==> src/rtl/result_collector.sv <==
// result_collector
//   Gathers binary pixels from NUM_PARALLEL worker lanes into one frame-buffer
//   write stream. Each lane has its own small FIFO of {row, col, data}. A
//   round-robin arbiter pops at most one FIFO per cycle, and the popped pixel is
//   registered onto the outputs. The block counts the emitted pixels and raises
//   a sticky frame-done flag once a full WIDTH*HEIGHT frame has been written.
//
// Ports
//   clock        rising-edge system clock
//   not_reset    asynchronous active-low reset
//   iResultCol   lane k column at [k*WIDTH_BITS +: WIDTH_BITS]
//   iResultRow   lane k row at [k*HEIGHT_BITS +: HEIGHT_BITS]
//   iResultData  lane k binary pixel
//   iResultWren  lane k write strobe (one pixel per high cycle; lanes are never stalled)
//   oX / oY      row / column of the emitted pixel
//   oR/oG/oB     {3{data}} of the emitted pixel
//   oWren        frame-buffer write strobe
//   oPixelCount  pixels emitted since reset (saturates at WIDTH*HEIGHT)
//   oFrameDone   sticky, high once a full frame has been emitted
//   oOverflow    sticky per-lane flag: a push was dropped on a full FIFO
module result_collector #(
  parameter int WIDTH_BITS        = 8,
  parameter int HEIGHT_BITS       = 8,
  parameter int NUM_PARALLEL_BITS = 2,
  parameter int FIFO_DEPTH_BITS   = 2
) (
  input  logic                                             clock,
  input  logic                                             not_reset,
  input  logic [(1 << NUM_PARALLEL_BITS)*WIDTH_BITS-1:0]  iResultCol,
  input  logic [(1 << NUM_PARALLEL_BITS)*HEIGHT_BITS-1:0] iResultRow,
  input  logic [(1 << NUM_PARALLEL_BITS)-1:0]             iResultData,
  input  logic [(1 << NUM_PARALLEL_BITS)-1:0]             iResultWren,
  output logic [HEIGHT_BITS-1:0]                          oX,
  output logic [WIDTH_BITS-1:0]                           oY,
  output logic [2:0]                                      oR,
  output logic [2:0]                                      oG,
  output logic [2:0]                                      oB,
  output logic                                            oWren,
  output logic [WIDTH_BITS+HEIGHT_BITS:0]                 oPixelCount,
  output logic                                            oFrameDone,
  output logic [(1 << NUM_PARALLEL_BITS)-1:0]             oOverflow
);

  localparam int NP      = 1 << NUM_PARALLEL_BITS;
  localparam int DEPTH   = 1 << FIFO_DEPTH_BITS;
  localparam int NPB     = NUM_PARALLEL_BITS;
  localparam int FDB     = FIFO_DEPTH_BITS;
  localparam int ENTRY_W = HEIGHT_BITS + WIDTH_BITS + 1;
  localparam int CNT_W   = WIDTH_BITS + HEIGHT_BITS + 1;

  localparam logic [CNT_W-1:0] FRAME_PIXELS = CNT_W'(1) << (WIDTH_BITS + HEIGHT_BITS);
  localparam logic [CNT_W-1:0] CNT_ONE      = CNT_W'(1);
  localparam logic [FDB:0]     PTR_ONE      = (FDB + 1)'(1);
  localparam logic [NPB-1:0]   RR_ONE       = NPB'(1);

  typedef enum logic {COLLECT, DONE} state_t;

  // FIFO entries are packed as {row, col, data}
  logic [ENTRY_W-1:0] fifoMem_q [NP][DEPTH];
  logic [FDB:0]       wrPtr_q   [NP];
  logic [FDB:0]       rdPtr_q   [NP];
  logic [FDB:0]       occupancy [NP];
  logic [NP-1:0]      fifoEmpty;
  logic [NP-1:0]      fifoFull;
  logic [NP-1:0]      popLane;
  logic [NP-1:0]      overflow_q;

  logic [NPB-1:0]     rrPtr_q, rrPtr_d;
  logic [NPB-1:0]     grantLane;
  logic [NPB-1:0]     candidate;
  logic               grantValid;
  logic [ENTRY_W-1:0] headEntry;

  logic [HEIGHT_BITS-1:0] outRow_q;
  logic [WIDTH_BITS-1:0]  outCol_q;
  logic                   outData_q;
  logic                   outWren_q;
  logic [CNT_W-1:0]       pixelCount_q, pixelCount_d;
  state_t                 state_q, state_d;

  // Pointers carry one extra wrap bit, so occupancy reaches DEPTH exactly when
  // the FIFO is full and its top bit alone identifies the full condition.
  always_comb begin
    fifoEmpty = '0;
    fifoFull  = '0;
    for (int k = 0; k < NP; k++) begin
      occupancy[k] = wrPtr_q[k] - rdPtr_q[k];
      fifoEmpty[k] = (occupancy[k] == '0);
      fifoFull[k]  = occupancy[k][FDB];
    end
  end

  // Round-robin search starting at rrPtr_q. Grants depend only on registered
  // occupancy, so a pixel pushed this cycle can be popped next cycle at the
  // earliest (no bypass path).
  always_comb begin
    grantValid = 1'b0;
    grantLane  = rrPtr_q;
    candidate  = rrPtr_q;
    for (int i = 0; i < NP; i++) begin
      candidate = rrPtr_q + NPB'(i);
      if (!grantValid && !fifoEmpty[candidate]) begin
        grantValid = 1'b1;
        grantLane  = candidate;
      end
    end
    popLane = '0;
    if (grantValid) begin
      popLane[grantLane] = 1'b1;
    end
    headEntry = fifoMem_q[grantLane][rdPtr_q[grantLane][FDB-1:0]];
    rrPtr_d   = grantValid ? (grantLane + RR_ONE) : rrPtr_q;
  end

  // Pixel counter saturates at a full frame; the state flips to DONE in the
  // same cycle the count reaches the frame size.
  always_comb begin
    pixelCount_d = pixelCount_q;
    state_d      = state_q;
    if (grantValid && (pixelCount_q != FRAME_PIXELS)) begin
      pixelCount_d = pixelCount_q + CNT_ONE;
    end
    case (state_q)
      COLLECT: if (pixelCount_d == FRAME_PIXELS) state_d = DONE;
      DONE:    state_d = DONE;
      default: state_d = COLLECT;
    endcase
  end

  // A push into a full FIFO is still accepted when that lane is popped in the
  // same cycle: the write lands in the slot being freed.
  always_ff @(posedge clock or negedge not_reset) begin
    if (!not_reset) begin
      for (int k = 0; k < NP; k++) begin
        wrPtr_q[k] <= '0;
        rdPtr_q[k] <= '0;
        for (int d = 0; d < DEPTH; d++) begin
          fifoMem_q[k][d] <= '0;
        end
      end
      overflow_q <= '0;
    end else begin
      for (int k = 0; k < NP; k++) begin
        if (iResultWren[k]) begin
          if (!fifoFull[k] || popLane[k]) begin
            fifoMem_q[k][wrPtr_q[k][FDB-1:0]] <= {iResultRow[k*HEIGHT_BITS +: HEIGHT_BITS],
                                                  iResultCol[k*WIDTH_BITS +: WIDTH_BITS],
                                                  iResultData[k]};
            wrPtr_q[k] <= wrPtr_q[k] + PTR_ONE;
          end else begin
            overflow_q[k] <= 1'b1;
          end
        end
        if (popLane[k]) begin
          rdPtr_q[k] <= rdPtr_q[k] + PTR_ONE;
        end
      end
    end
  end

  // Output registers: coordinates and colour only load on a grant, so they hold
  // their last value while oWren is low.
  always_ff @(posedge clock or negedge not_reset) begin
    if (!not_reset) begin
      rrPtr_q      <= '0;
      outRow_q     <= '0;
      outCol_q     <= '0;
      outData_q    <= 1'b0;
      outWren_q    <= 1'b0;
      pixelCount_q <= '0;
      state_q      <= COLLECT;
    end else begin
      rrPtr_q      <= rrPtr_d;
      outWren_q    <= grantValid;
      pixelCount_q <= pixelCount_d;
      state_q      <= state_d;
      if (grantValid) begin
        outRow_q  <= headEntry[ENTRY_W-1 -: HEIGHT_BITS];
        outCol_q  <= headEntry[WIDTH_BITS:1];
        outData_q <= headEntry[0];
      end
    end
  end

  assign oX          = outRow_q;
  assign oY          = outCol_q;
  assign oR          = {3{outData_q}};
  assign oG          = {3{outData_q}};
  assign oB          = {3{outData_q}};
  assign oWren       = outWren_q;
  assign oPixelCount = pixelCount_q;
  assign oFrameDone  = (state_q == DONE);
  assign oOverflow   = overflow_q;

endmodule

==> config.mk <==
export PLATFORM = asap7
export DESIGN_NAME = result_collector
export DESIGN_NICKNAME = d
export VERILOG_FILES = /design/src/rtl/result_collector.sv
export SDC_FILE = /design/constraint.sdc
export NUM_CORES = 1
export LEC_CHECK = 0
export ABC_AREA = 1
export BUFFER_PORTS_ARGS = -buffer_cell BUFx2_ASAP7_75t_R
export CORE_MARGIN = 1
export CORE_UTILIZATION = 45
export CORNER = BC
export DETAILED_ROUTE_END_ITERATION = 6
export GPL_ROUTABILITY_DRIVEN = 0
export RECOVER_POWER = 50
export SLEW_MARGIN = 10
export SYNTH_ARGS = -nofsm -noshare
export SYNTH_HDL_FRONTEND = slang
export SYNTH_SLANG_ARGS = --single-unit
==> constraint.sdc <==
# times in ps, capacitances in fF
create_clock -name clock -period 440 [get_ports clock]
set_clock_uncertainty 5 [all_clocks]
set_input_delay 22 -clock clock [delete_from_list [all_inputs] [get_ports clock]]
set_output_delay 22 -clock clock [all_outputs]
set_load 3 [all_outputs]
After elaboration in Yosys (flattened, before gate mapping)
Cells that the tools add are included.
{ "totals": {"output_inout_bits": 48, "wordCells": 157, "in_bits": 74, "regBits": 338} }
{ "classes": {"order_cmp": 16, "mux": 42, "addsub": 17, "bitwise": 11, "eq_ne": 2, "n_reduce_logical": 34} }
{ "op_table": {"columns": ["cell", "count"], "rows": [
  ["68-bit bitwise mux", 4],
  ["68-bit binary-select mux with 2-bit select", 1],
  ["17-bit demux with 2-bit select", 4],
  ["68-bit 2-to-1 mux", 2],
  ["17-bit 2-to-1 mux", 7],
  ["17-bit binary-select mux with 2-bit select", 1],
  ["3-bit by 1-bit adder with 3-bit output, second input constant", 8],
  ["3-bit greater-or-equal comparator, second input constant", 6],
  ["2-bit inverter with 3-bit output", 6],
  ["17-bit by 1-bit adder with 17-bit output, second input constant", 1],
  ["17-bit == test, second input constant", 1],
  ["17-bit != test, second input constant", 1],
  ["2-bit AND reduction", 8],
  ["2-bit by 3-bit less-than comparator with 1-bit output, second input constant", 5],
  ["3-bit zero test", 4],
  ["3-bit by 1-bit less-than comparator with 1-bit output, second input constant", 4],
  ["3-bit subtractor", 4],
  ["1-bit 2-to-1 mux", 10],
  ["2-bit 2-to-1 mux", 5],
  ["1-bit logical AND", 9],
  ["1-bit zero test", 9],
  ["1-bit binary-select mux with 2-bit select", 4],
  ["3-bit binary-select mux with 2-bit select", 1],
  ["1-bit inverter", 5],
  ["other kinds (7)", 12]
]} }

Logic depth before layout (Yosys ltp)
Gate-level depths: netlist (run 1).
{ "depth": {"ltp_word": 21, "mapped_depth": 21, "mapped_depth_nobuf": 18} }

Worst setup path before layout (run 1)
OpenSTA, ideal clock, no wires.
{ "synth_timing": {"path_kind": "register -> register", "start": "register rdPtr_q[3] (netlist bit)", "end": "register fifoMem_q[13] (netlist bit)", "t_required_ps": 419.7, "path_buffers": 2, "t_arrival_ps": 359.8, "setup_time_ps": 15.3, "slack_ps": 59.9, "stages_incl_launch_ff": 21, "path_cell_list": "DFFASRHQNx1 -> INVx1 -> NAND2x1 -> NAND2x1 -> NOR2x1 -> AOI21x1 -> OAI21x1 -> NAND2x2 -> NOR2x2 -> NAND3x1 -> NOR2x1 -> AOI21x1 -> INVx2 -> BUFx6f -> NAND2x2 -> NAND2x1 -> AND2x4 -> NAND2x2 -> BUFx3 -> NAND2x1 -> OAI21x1"} }
{ "synth_via": {"elab_chain_len": 20} }
{ "synth_rtl": {"columns": ["element", "line", "text"], "rows": [
  ["start, declared", "61", "logic [FDB:0] rdPtr_q [NP];"],
  ["start signal, assigned by index", "155", "rdPtr_q[k] <= rdPtr_q[k] + PTR_ONE;"],
  ["3-bit subtractor (*)", "87", "occupancy[k] = wrPtr_q[k] - rdPtr_q[k];"],
  ["3-bit zero test (*)", "88", "fifoEmpty[k] = (occupancy[k] == '0);"],
  ["1-bit binary-select mux with 2-bit select", "102", "if (!grantValid && !fifoEmpty[candidate]) begin"],
  ["1-bit 2-to-1 mux (not written as such)", "102", null],
  ["1-bit zero test", "102", null],
  ["1-bit logical AND", "102", null],
  ["1-bit 2-to-1 mux", "102", null],
  ["1-bit zero test", "102", null],
  ["[... 4 more ...]", null, null],
  ["2-bit 2-to-1 mux", "102", null],
  ["2-bit by 3-bit less-than comparator with 1-bit output (not written as such) / 2-bit by 1-bit greater-or-equal comparator with 1-bit output (equally long branches)", "109", "popLane[grantLane] = 1'b1;"],
  ["1-bit logical AND (not written as such)", "109", null],
  ["1-bit 2-to-1 mux (not written as such)", "109", null],
  ["1-bit demux with 2-bit select", "109", null],
  ["4-bit 2-to-1 mux (*)", "108", "if (grantValid) begin"],
  ["1-bit logical OR (*)", "145", "if (!fifoFull[k] || popLane[k]) begin"],
  ["2-bit AND reduction (no source line) (*)", null, null],
  ["end signal, assigned by index", "146", "fifoMem_q[k][wrPtr_q[k][FDB-1:0]] <= {iResultRow[k*HEIGHT_BITS +: HEIGHT_BITS],"],
  ["end, declared", "59", "logic [ENTRY_W-1:0] fifoMem_q [NP][DEPTH];"]
]} }
Every way passes the cells marked *; elsewhere a longest branch is shown, timed or not. The select of a mux whose other input is x is not followed.
A chain may end at the register's enable or synchronous reset.

Worst setup path in the final report (run 1)
{ "layout_timing": {"start": "register wrPtr_q[3] (netlist bit)", "end": "register outCol_q[6] (netlist: oY[6])"} }
{ "layout_via": {"elab_chain_len": 21} }
{ "layout_rtl": {"columns": ["element", "line", "text"], "rows": [
  ["start, declared", "60", "logic [FDB:0] wrPtr_q [NP];"],
  ["start signal, assigned by index", "149", "wrPtr_q[k] <= wrPtr_q[k] + PTR_ONE;"],
  ["3-bit subtractor (*)", "87", null],
  ["3-bit zero test (*)", "88", null],
  ["1-bit binary-select mux with 2-bit select", "102", null],
  ["1-bit 2-to-1 mux (not written as such)", "102", null],
  ["1-bit zero test", "102", null],
  ["1-bit logical AND", "102", null],
  ["1-bit 2-to-1 mux", "102", null],
  ["1-bit zero test", "102", null],
  ["[... 3 more ...]", null, null],
  ["1-bit logical AND", "102", null],
  ["2-bit 2-to-1 mux", "102", null],
  ["2-bit inverter with 3-bit output (not written as such)", "111", "headEntry = fifoMem_q[grantLane][rdPtr_q[grantLane][FDB-1:0]];"],
  ["3-bit binary-select mux with 2-bit select", "111", null],
  ["2-bit 2-to-1 mux (not written as such) (2 in a row)", "111", null],
  ["2-bit inverter with 3-bit output (not written as such)", "111", null],
  ["17-bit binary-select mux with 2-bit select", "111", null],
  ["17-bit 2-to-1 mux (not written as such) (2 in a row)", "111", null],
  ["end signal, assigned", "179", "outCol_q <= headEntry[WIDTH_BITS:1];"],
  ["end, declared", "75", "logic [WIDTH_BITS-1:0] outCol_q;"]
]} }
Marks and branches as above.

==> results of run 1 <==
[metal layers]
metal / GRT usage, % / up-vias / part of all wire (%)
M5: 1.30 / 0 / 1.6
M3: 23.2 / 1187 / 49
M4: 2.25 / 94 / 9.5
M1: - / 8098 / -
M2: 29.6 / 12600 / 40
M7: 0 / - / 0
M6: 0 / 0 / 0
[repair_timing]
item,4_1_cts,5_1_grt
setup buffers,0,48
endpoints found under the setup margin,0,102
hold buffers,328,2
hold endpoints to repair,372,10
[worst paths after layout]
check	startpoint	endpoint	slack (ps)
max	wrPtr_q[3]	oY[6]	11
min	iResultRow[4]	fifoMem_q[268]	2
max reg2reg	wrPtr_q[3]	oY[6]	11
min reg2reg	fifoMem_q[245]	fifoMem_q[245]	34
max in group asynchronous	not_reset	rdPtr_q[0]	264
min in group asynchronous	not_reset	fifoMem_q[269]	51
[cells in the mapped netlist]
library cell | count | area share, %
OR5x1 | 1 | 0.039
OAI21x1 | 332 | 13
BUFx5 | 1 | 0.039
BUFx2 | 89 | 2.2
OA21x2 | 39 | 1.3
OR2x2 | 2 | 0.059
OR4x1 | 3 | 0.10
NAND2x1 | 426 | 13
INVx3 | 3 | 0.073
AND4x1 | 5 | 0.17
INVx1 | 260 | 3.8
AND3x1 | 32 | 0.94
AO21x1 | 82 | 2.4
AOI21x1 | 155 | 6.1
BUFx4f | 1 | 0.039
BUFx3 | 40 | 1.2
NOR2x2 | 6 | 0.29
TIEHIx1 | 1 | 0.015
AND2x2 | 11 | 0.32
NAND3x1 | 6 | 0.32
BUFx6f | 3 | 0.15
XNOR2x2 | 3 | 0.16
XOR2x2 | 43 | 2.3
INVx2 | 8 | 0.16
NOR2x1 | 268 | 7.9
AND2x4 | 1 | 0.049
NAND2x2 | 16 | 0.78
NOR3x1 | 4 | 0.22
AOI22x1 | 6 | 0.29
AND5x1 | 2 | 0.078
DFFASRHQNx1 | 338 | 43
[layout make-up]
class	instances	share of cell area [%]
sequential	338	35.4
tap	236	1.90
inverter	271	3.34
multi-input combinational	1443	40.6
tie	338	4.08
timing repair buffer	566	12.3
clock buffer	27	2.05
clock inverter	9	0.282
[flip-flops by register name (all words and copies together), names as in the netlist]
register	count
oX	8
oY	8
oFrameDone	1
rrPtr_q	2
fifoMem_q	272
wrPtr_q	12
rdPtr_q	12
oPixelCount	17
oOverflow	4
oWren	1
outData_q	1
[worst max-delay path, stage by stage, from the launching register on]
cell and delay, ps:
DFFASRHQNx1 61, INVx2 19, AOI22x1 16, INVx1 17
OAI21x1 12, AOI21x1 12, NOR2x1 16, AOI21x1 12
NOR2x1 12, OAI21x1 11, AOI21x1 20, BUFx24 27
AOI21x1 39, NOR2x1 14, NAND2x1 11, AOI21x1 13
AOI21x1 11
[stage by stage]
step	utilization (%)	setup TNS [ps]	setup WS, ps
2_1_floorplan	-	0	59.9
3_3_place_gp	49.9	0	22.2
3_5_place_dp	49.9	0	17.9
4_1_cts	54.9	0	4.04
5_1_grt	55.6	-11.0	-6.49
6_report	55.6	0	10.6
[cells by family (layout without fill, tap and decap cells)]
| kind of cell | after synthesis | in the layout |
|---|---|---|
| AO/OA/AOI/OAI | 614 | 614 |
| XOR/XNOR | 46 | 46 |
| buffers and inverters | 405 | 873 |
| flip-flops | 338 | 338 |
| other | 1 | 338 |
| AND/OR/NAND/NOR | 783 | 783 |
==> results.tsv, run 1 <==
stage	metric	value	unit
final_layout	final_cell_mix	455 x BUFx2, 425 x NAND2x1, 338 x DFFASRHQNx1, 338 x TIEHIx1, 332 x OAI21x1	
routing	ant_nets	0	
place	placedCellCount	2813	
clock_tree	numCtsBuffers	20	
timing	fmax	2330	MHz
final_layout	multi_input_area	147	µm²
synthesis	synthAdderAreaFrac	0	%
clock_tree	htree_levels	1	
clock_tree	clk_latency	72	ps
timing	whs	2.42	ps
final_layout	register_area	128	µm²
floorplan	die_y	27.7	µm
clock_tree	ctsRootBufferMaster	BUFx8	
synthesis	yosysSeqAreaShare	43.0	%
floorplan	pin_count	122	
final_layout	n_antenna_cell	0	
synthesis	synth_comb_area_leader	simple AND/OR/NAND/NOR gates	
floorplan	die_area	769	µm²
timing	min_period	429	ps
synthesis	yosys_warnings	1	
final_layout	final_cells	3228	
routing	wl_m4	707	µm
synthesis	synth_cells	2187	
global_routing	globalRouteTotalUtil	11.5	%
critical_path	start_kind	flip-flop	
timing	drv_slew	263	
routing	dr.pass1.iters	4	
timing	setup_viol	0	
final_layout	syn2layout_area_growth	21.5	%
synthesis	synth_xor_xnor_area_share	2.48	%
critical_path	cp-end-kind	flip-flop	
hold_path	min_path_cells	6	
floorplan	rows	94	
routing	m2_length	3.02	mm
final_layout	drive_gt1_share	24.7	%
routing	drt-initial-drc-count	360	
place	io_buffers	121	
job	maxCapViolations	1	
synthesis	synthSimpleGateAreaFrac	23.8	%
run_status	violations	capacitance limit, slew limit	
place	hpwlAfterDp	5.16	mm
timing	fin_crit_sh	97.6	%
timing	worst_slew_pin_slew	391	ps
routing	detail_route.wl_per_cell	2.32	µm
timing	finalHoldViolCount	0	
timing	rsz0062_at_grt	yes	
floorplan	initial_utilization	45.8	%
floorplan	core	651	µm²
final_layout	nets	3052	
global_routing	grt_pass1_wl	11.2	mm
clock_tree	clk_pin_slew_worst_paths	18	ps
routing	dr_wl_m3	3.63	mm
synthesis	synth-compound-area-share	23.1	%
synthesis	syn_area_per_cell	0.136	µm²
run_status	status	complete, but fails checks	
global_routing	grt_max_degree	104	
critical_path	cp_data_required_time	488	ps
critical_path	crit_type	reg -> reg	
critical_path	cp_max_fo	52	
floorplan	die_w	27.7	µm
timing	relSlewSlack	-22.2	%
routing	drc_errors	0	
clock_tree	cts.sinks	338	
global_routing	grt_pass1_vias	19500	
place	placed_area	325	µm²
routing	routed_via_density	6.80	
critical_path	reg2reg_depth	16	
final_layout	fin_area	362	µm²
global_routing	grt_overflow_total	0	
clock_tree	clock_path_buffers	3	
final_layout	fillerInstances	3591	
critical_path	critPathArrivalTime	477	ps
clock_tree	cts_tree	done	
synthesis	ys_types	31	
routing	drt-total-wl	7.48	mm
final_layout	layout_commonest_cell	BUFx2	
synthesis	syn-cell-area	298	µm²
synthesis	synth-seq-cells	338	
hold_path	hold_class	in -> reg	
routing	vias	22000	
Power of run 1 is not shown: default switching activity piles up to over one toggle a cycle in this logic, so the estimate is an artifact.
==> run 2: changes to the inputs <==
SLEW_MARGIN = 20   (was 10)
clock period = 537 ps   (was 440 ps; I/O delays follow)
==> results.tsv, run 2 (synthesized netlist as in run 1, its figures left out) <==
stage	metric	value	unit
run_status	status	complete, but fails checks	
run_status	violations	capacitance limit, slew limit	
final_layout	layout_commonest_cell	NAND2x1	
global_routing	grt_overflow_total	0	
clock_tree	clock_path_buffers	3	
global_routing	grt_pass1_wl	11.2	mm
floorplan	rows	94	
routing	wl_m4	744	µm
clock_tree	ctsRootBufferMaster	BUFx8	
critical_path	worst_path_max_delay_cell	DFFASRHQNx1	
final_layout	n_antenna_cell	0	
routing	drt-initial-drc-count	388	
critical_path	cp_top_family	simple AND/OR/NAND/NOR gates	
place	hpwlAfterDp	5.12	mm
final_layout	largest_register	fifoMem_q	
job	maxCapViolations	1	
floorplan	die_y	27.7	µm
floorplan	die_w	27.7	µm
final_layout	nets	2939	
timing	fin_crit_sh	96.0	%
timing	fmax	1940	MHz
clock_tree	numCtsBuffers	20	
global_routing	grt_pass1_vias	19400	
critical_path	cp-end-kind	flip-flop	
critical_path	slowest_delay	76	ps
routing	drt-total-wl	7.40	mm
final_layout	final_cell_mix	425 x NAND2x1, 418 x BUFx2, 338 x DFFASRHQNx1, 338 x TIEHIx1, 332 x OAI21x1	
floorplan	die_area	769	µm²
timing	setup_viol	0	
final_layout	largest_reg_flops	272	
floorplan	initial_utilization	45.8	%
clock_tree	cts_tree	done	
hold_path	hold_class	in -> reg	
routing	dr_wl_m3	3.52	mm
final_layout	drive_gt1_share	21.5	%
routing	m2_length	2.98	mm
timing	worst_slew_pin_slew	356	ps
global_routing	globalRouteTotalUtil	11.5	%
timing	rsz0062_at_grt	no	
timing	setup_tns	0	ps
routing	dr.pass1.iters	4	
timing	finalHoldViolCount	0	
routing	detail_route.wl_per_cell	2.38	µm
critical_path	cp_data_required_time	585	ps
routing	drc_errors	0	
clock_tree	cts.sinks	338	
place	io_buffers	121	
critical_path	critPathArrivalTime	564	ps
clock_tree	clk_pin_slew_worst_paths	17	ps
final_layout	syn2layout_area_growth	17.9	%
clock_tree	htree_levels	1	
critical_path	cp_max_fo	49	
timing	drv_slew	103	
routing	routed_via_density	6.93	
critical_path	start_kind	flip-flop	
timing	relSlewSlack	-11.1	%
timing	min_period	516	ps
clock_tree	clk_latency	71	ps
critical_path	path_buf_inv	3	
critical_path	crit_type	reg -> reg	
floorplan	core	651	µm²
routing	vias	21600	
critical_path	crit_chain	XNOR2x2 > INVx2 > OAI21x1 > NAND2x2 > INVx1 > AOI21x1 > XOR2x2 > NOR2x1 > NAND2x1 > NAND2x1 > AND2x2 > BUFx6f > AO21x1 > NAND2x1	
global_routing	grt_max_degree	113	
floorplan	pin_count	122	
routing	ant_nets	0	
critical_path	crit_top_cell	NAND2x1	
==> run 2: path summary, 6_finish.rpt <==
kind,start,to,slack [ps],cells past startpoint
max,rrPtr_q[1],wrPtr_q[7],21,14
min,iResultRow[14],fifoMem_q[168],3,5
max reg2reg,rrPtr_q[1],wrPtr_q[7],21,14
min reg2reg,oFrameDone,oFrameDone,34,1
max in group asynchronous,not_reset,wrPtr_q[7],318,6
min in group asynchronous,not_reset,fifoMem_q[65],43,5
==> run 2: routing by layer <==
layer / part of all wire [%] / global-route usage (%) / up-vias
M1: - / - / 7870
M2: 40 / 30.0 / 12300
M3: 48 / 22.7 / 1237
M4: 10 / 2.08 / 108
M5: 2.0 / 1.63 / 0
M6: 0 / 0 / 0
M7: 0 / 0 / -
==> run 2: worst register-to-register path, stage by stage (launching register included) <==
cell and delay [ps]:
DFFASRHQNx1 76, XNOR2x2 46, INVx2 17, OAI21x1 14, NAND2x2 17, INVx1 11, AOI21x1 19, XOR2x2 56
NOR2x1 34, NAND2x1 29, NAND2x1 14, AND2x2 46, BUFx6f 47, AO21x1 60, NAND2x1 8
==> run 2: area by class of cell <==
type / count / area (µm²)
well taps: 236 / 6.88
fillers: 3538 / 300
clock buffers: 31 / 8.30
inverters: 271 / 12.1
multi-input cells: 1444 / 147
flip-flops and latches: 338 / 128
repair buffers: 452 / 33.9
tie cells: 338 / 14.8
clock inverters: 2 / 0.175
==> run 2: repair_timing <==
item | CTS | global route
resized for setup | 0 | 1
setup buffers | 0 | 0
endpoints found under the setup margin | 0 | 11
hold buffers | 292 | 0
hold endpoints to repair | 331 | 0
==> run 2: through the flow <==
step	instances	util (%)	setup slack (ps)	hold WS, ps	cell area [µm²]
3_3_place_gp	2785	49.4	42.5	30.1	322
6_report	3112	54.0	21.2	2.57	351
2_1_floorplan	2524	-	157	4.95	313
3_5_place_dp	2785	49.4	33.2	29.9	322
4_1_cts	3110	54.0	21.0	0.0532	351
5_1_grt	3112	54.0	5.53	0.661	351
Power of run 2 is left out for the same reason.
==> run 3: changes to the inputs <==
CORE_ASPECT_RATIO = 1.25   (was unset)
==> results.tsv, run 3 (synthesized netlist as in run 1, its figures left out) <==
stage	metric	value	unit
run_status	status	finished, final reports clean	
routing	dr_wl_m3	3.15	mm
timing	min_period	488	ps
clock_tree	cts_tree	done	
final_layout	final_cells	3085	
critical_path	slowest_delay	58	ps
floorplan	die_w	25.0	µm
critical_path	critPathArrivalTime	544	ps
final_layout	largest_reg_flops	272	
timing	rsz0062_at_grt	no	
clock_tree	cts_resized	0	
hold_path	hold_class	in -> reg	
critical_path	worst_path_max_delay_cell	DFFASRHQNx1	
routing	routed_via_density	6.74	
routing	drt-total-wl	6.62	mm
place	io_buffers	121	
timing	setup_viol	0	
routing	ant_nets	0	
global_routing	grt_overflow_total	0	
clock_tree	clk_latency	71	ps
place	hpwlAfterDp	4.77	mm
routing	drt-initial-drc-count	394	
timing	fin_crit_sh	90.9	%
timing	setup_ws	48.8	ps
floorplan	core	657	µm²
floorplan	initial_utilization	45.3	%
routing	wl_m4	511	µm
critical_path	cp_max_fo	35	
routing	drc_errors	0	
clock_tree	htree_levels	1	
routing	top_layer	M5	
routing	vias	20800	
timing	worst_slew_pin_slew	303	ps
job	maxCapViolations	0	
final_layout	nets	2936	
clock_tree	clock_path_buffers	3	
clock_tree	numCtsBuffers	18	
routing	detail_route.wl_per_cell	2.15	µm
global_routing	grt_pass1_vias	18600	
timing	drv_slew	0	
global_routing	grt_max_degree	101	
timing	finalHoldViolCount	0	
final_layout	largest_register	fifoMem_q	
clock_tree	post-cts-setup-buffers	0	
critical_path	crit_type	reg -> reg	
floorplan	pin_count	122	
place	placed_area	321	µm²
routing	dr.pass1.iters	4	
critical_path	cp_data_required_time	593	ps
clock_tree	cts.sinks	338	
final_layout	fin_area	349	µm²
routing	m2_length	2.82	mm
global_routing	grt_pass1_wl	10.2	mm
timing	relSlewSlack	5.31	%
timing	setup_tns	0	ps
floorplan	die_y	30.8	µm
place	placedCellCount	2763	
place	place_ws	57.9	ps
critical_path	cp-end-kind	flip-flop	
global_routing	globalRouteTotalUtil	10.4	%
floorplan	die_area	769	µm²
final_layout	final_cell_mix	426 x NAND2x1, 417 x BUFx2, 338 x DFFASRHQNx1, 338 x TIEHIx1, 332 x OAI21x1	
final_layout	layout_commonest_cell	NAND2x1	
final_layout	n_antenna_cell	0	
floorplan	rows	106	
final_layout	syn2layout_area_growth	17.2	%
critical_path	start_kind	flip-flop	
clock_tree	ctsRootBufferMaster	BUFx8	
critical_path	crit_chain	INVx1 > NAND2x1 > NAND2x1 > NOR2x1 > AOI21x1 > OAI21x1 > NAND2x2 > NOR2x2 > NAND3x1 > NOR2x1 > AOI21x1 > INVx2 > BUFx3 > NAND2x1 > NAND2x2 > INVx3 > AOI21x1 > NAND2x1 > AOI21x1	
final_layout	drive_gt1_share	21.4	%
clock_tree	hold_buffers	287	
timing	fmax	2050	MHz
clock_tree	clk_pin_slew_worst_paths	20	ps
[run 3: cell types whose count changed in the layout (fill, tap and decap cells not counted), moves of 2 or more]
cell     previous run  this run
BUFx16f            18        16
BUFx12              6         1
INVx4               0         2
BUFx3              28        31
[run 3: metrics by stage]
stage | hold slack, ps | utilization, %
6_report | 2.79 | 53.2
5_1_grt | 0.727 | 53.2
4_1_cts | 0.0349 | 53.1
3_5_place_dp | 32.8 | 48.9
3_3_place_gp | 32.2 | 48.9
2_1_floorplan | 4.95 | -
[run 3: critical path: cells and delay by family (launching register included)]
| kind | cells | cell delay [ps] |
|---|---|---|
| compound gates | 5 | 86 |
| simple gates | 10 | 176 |
| buf+inv | 4 | 129 |
| flops | 1 | 58 |
[run 3: final cells by class]
class / count / area [µm²]
tie: 338 / 14.8
timing repair buffer: 452 / 33.8
inverter: 271 / 12.1
sequential: 338 / 128
clock inverter: 5 / 0.423
clock buffer: 26 / 6.74
fill: 3609 / 308
tap: 212 / 6.18
multi-input combinational: 1443 / 147
[run 3: final timing paths]
check	slack [ps]	startpoint	cells past startpoint	to
min in group asynchronous	29	not_reset	6	fifoMem_q[13]
worst min-delay path	3	iResultCol[16]	6	fifoMem_q[120]
worst min register to register	32	oFrameDone	1	oFrameDone
max in group asynchronous	218	not_reset	8	rdPtr_q[1]
worst max register to register	49	rdPtr_q[3]	19	oX[0]
worst max-delay path	49	rdPtr_q[3]	19	oX[0]
[run 3: metal layers]
| metal | global-route usage (%) | vias to the layer above |
|---|---|---|
| M3 | 20.2 | 955 |
| M6 | 0 | 0 |
| M2 | 27.9 | 11900 |
| M1 | - | 7863 |
| M4 | 1.38 | 114 |
| M7 | 0 | - |
| M5 | 1.67 | 0 |
Power of run 3 is left out for the same reason.
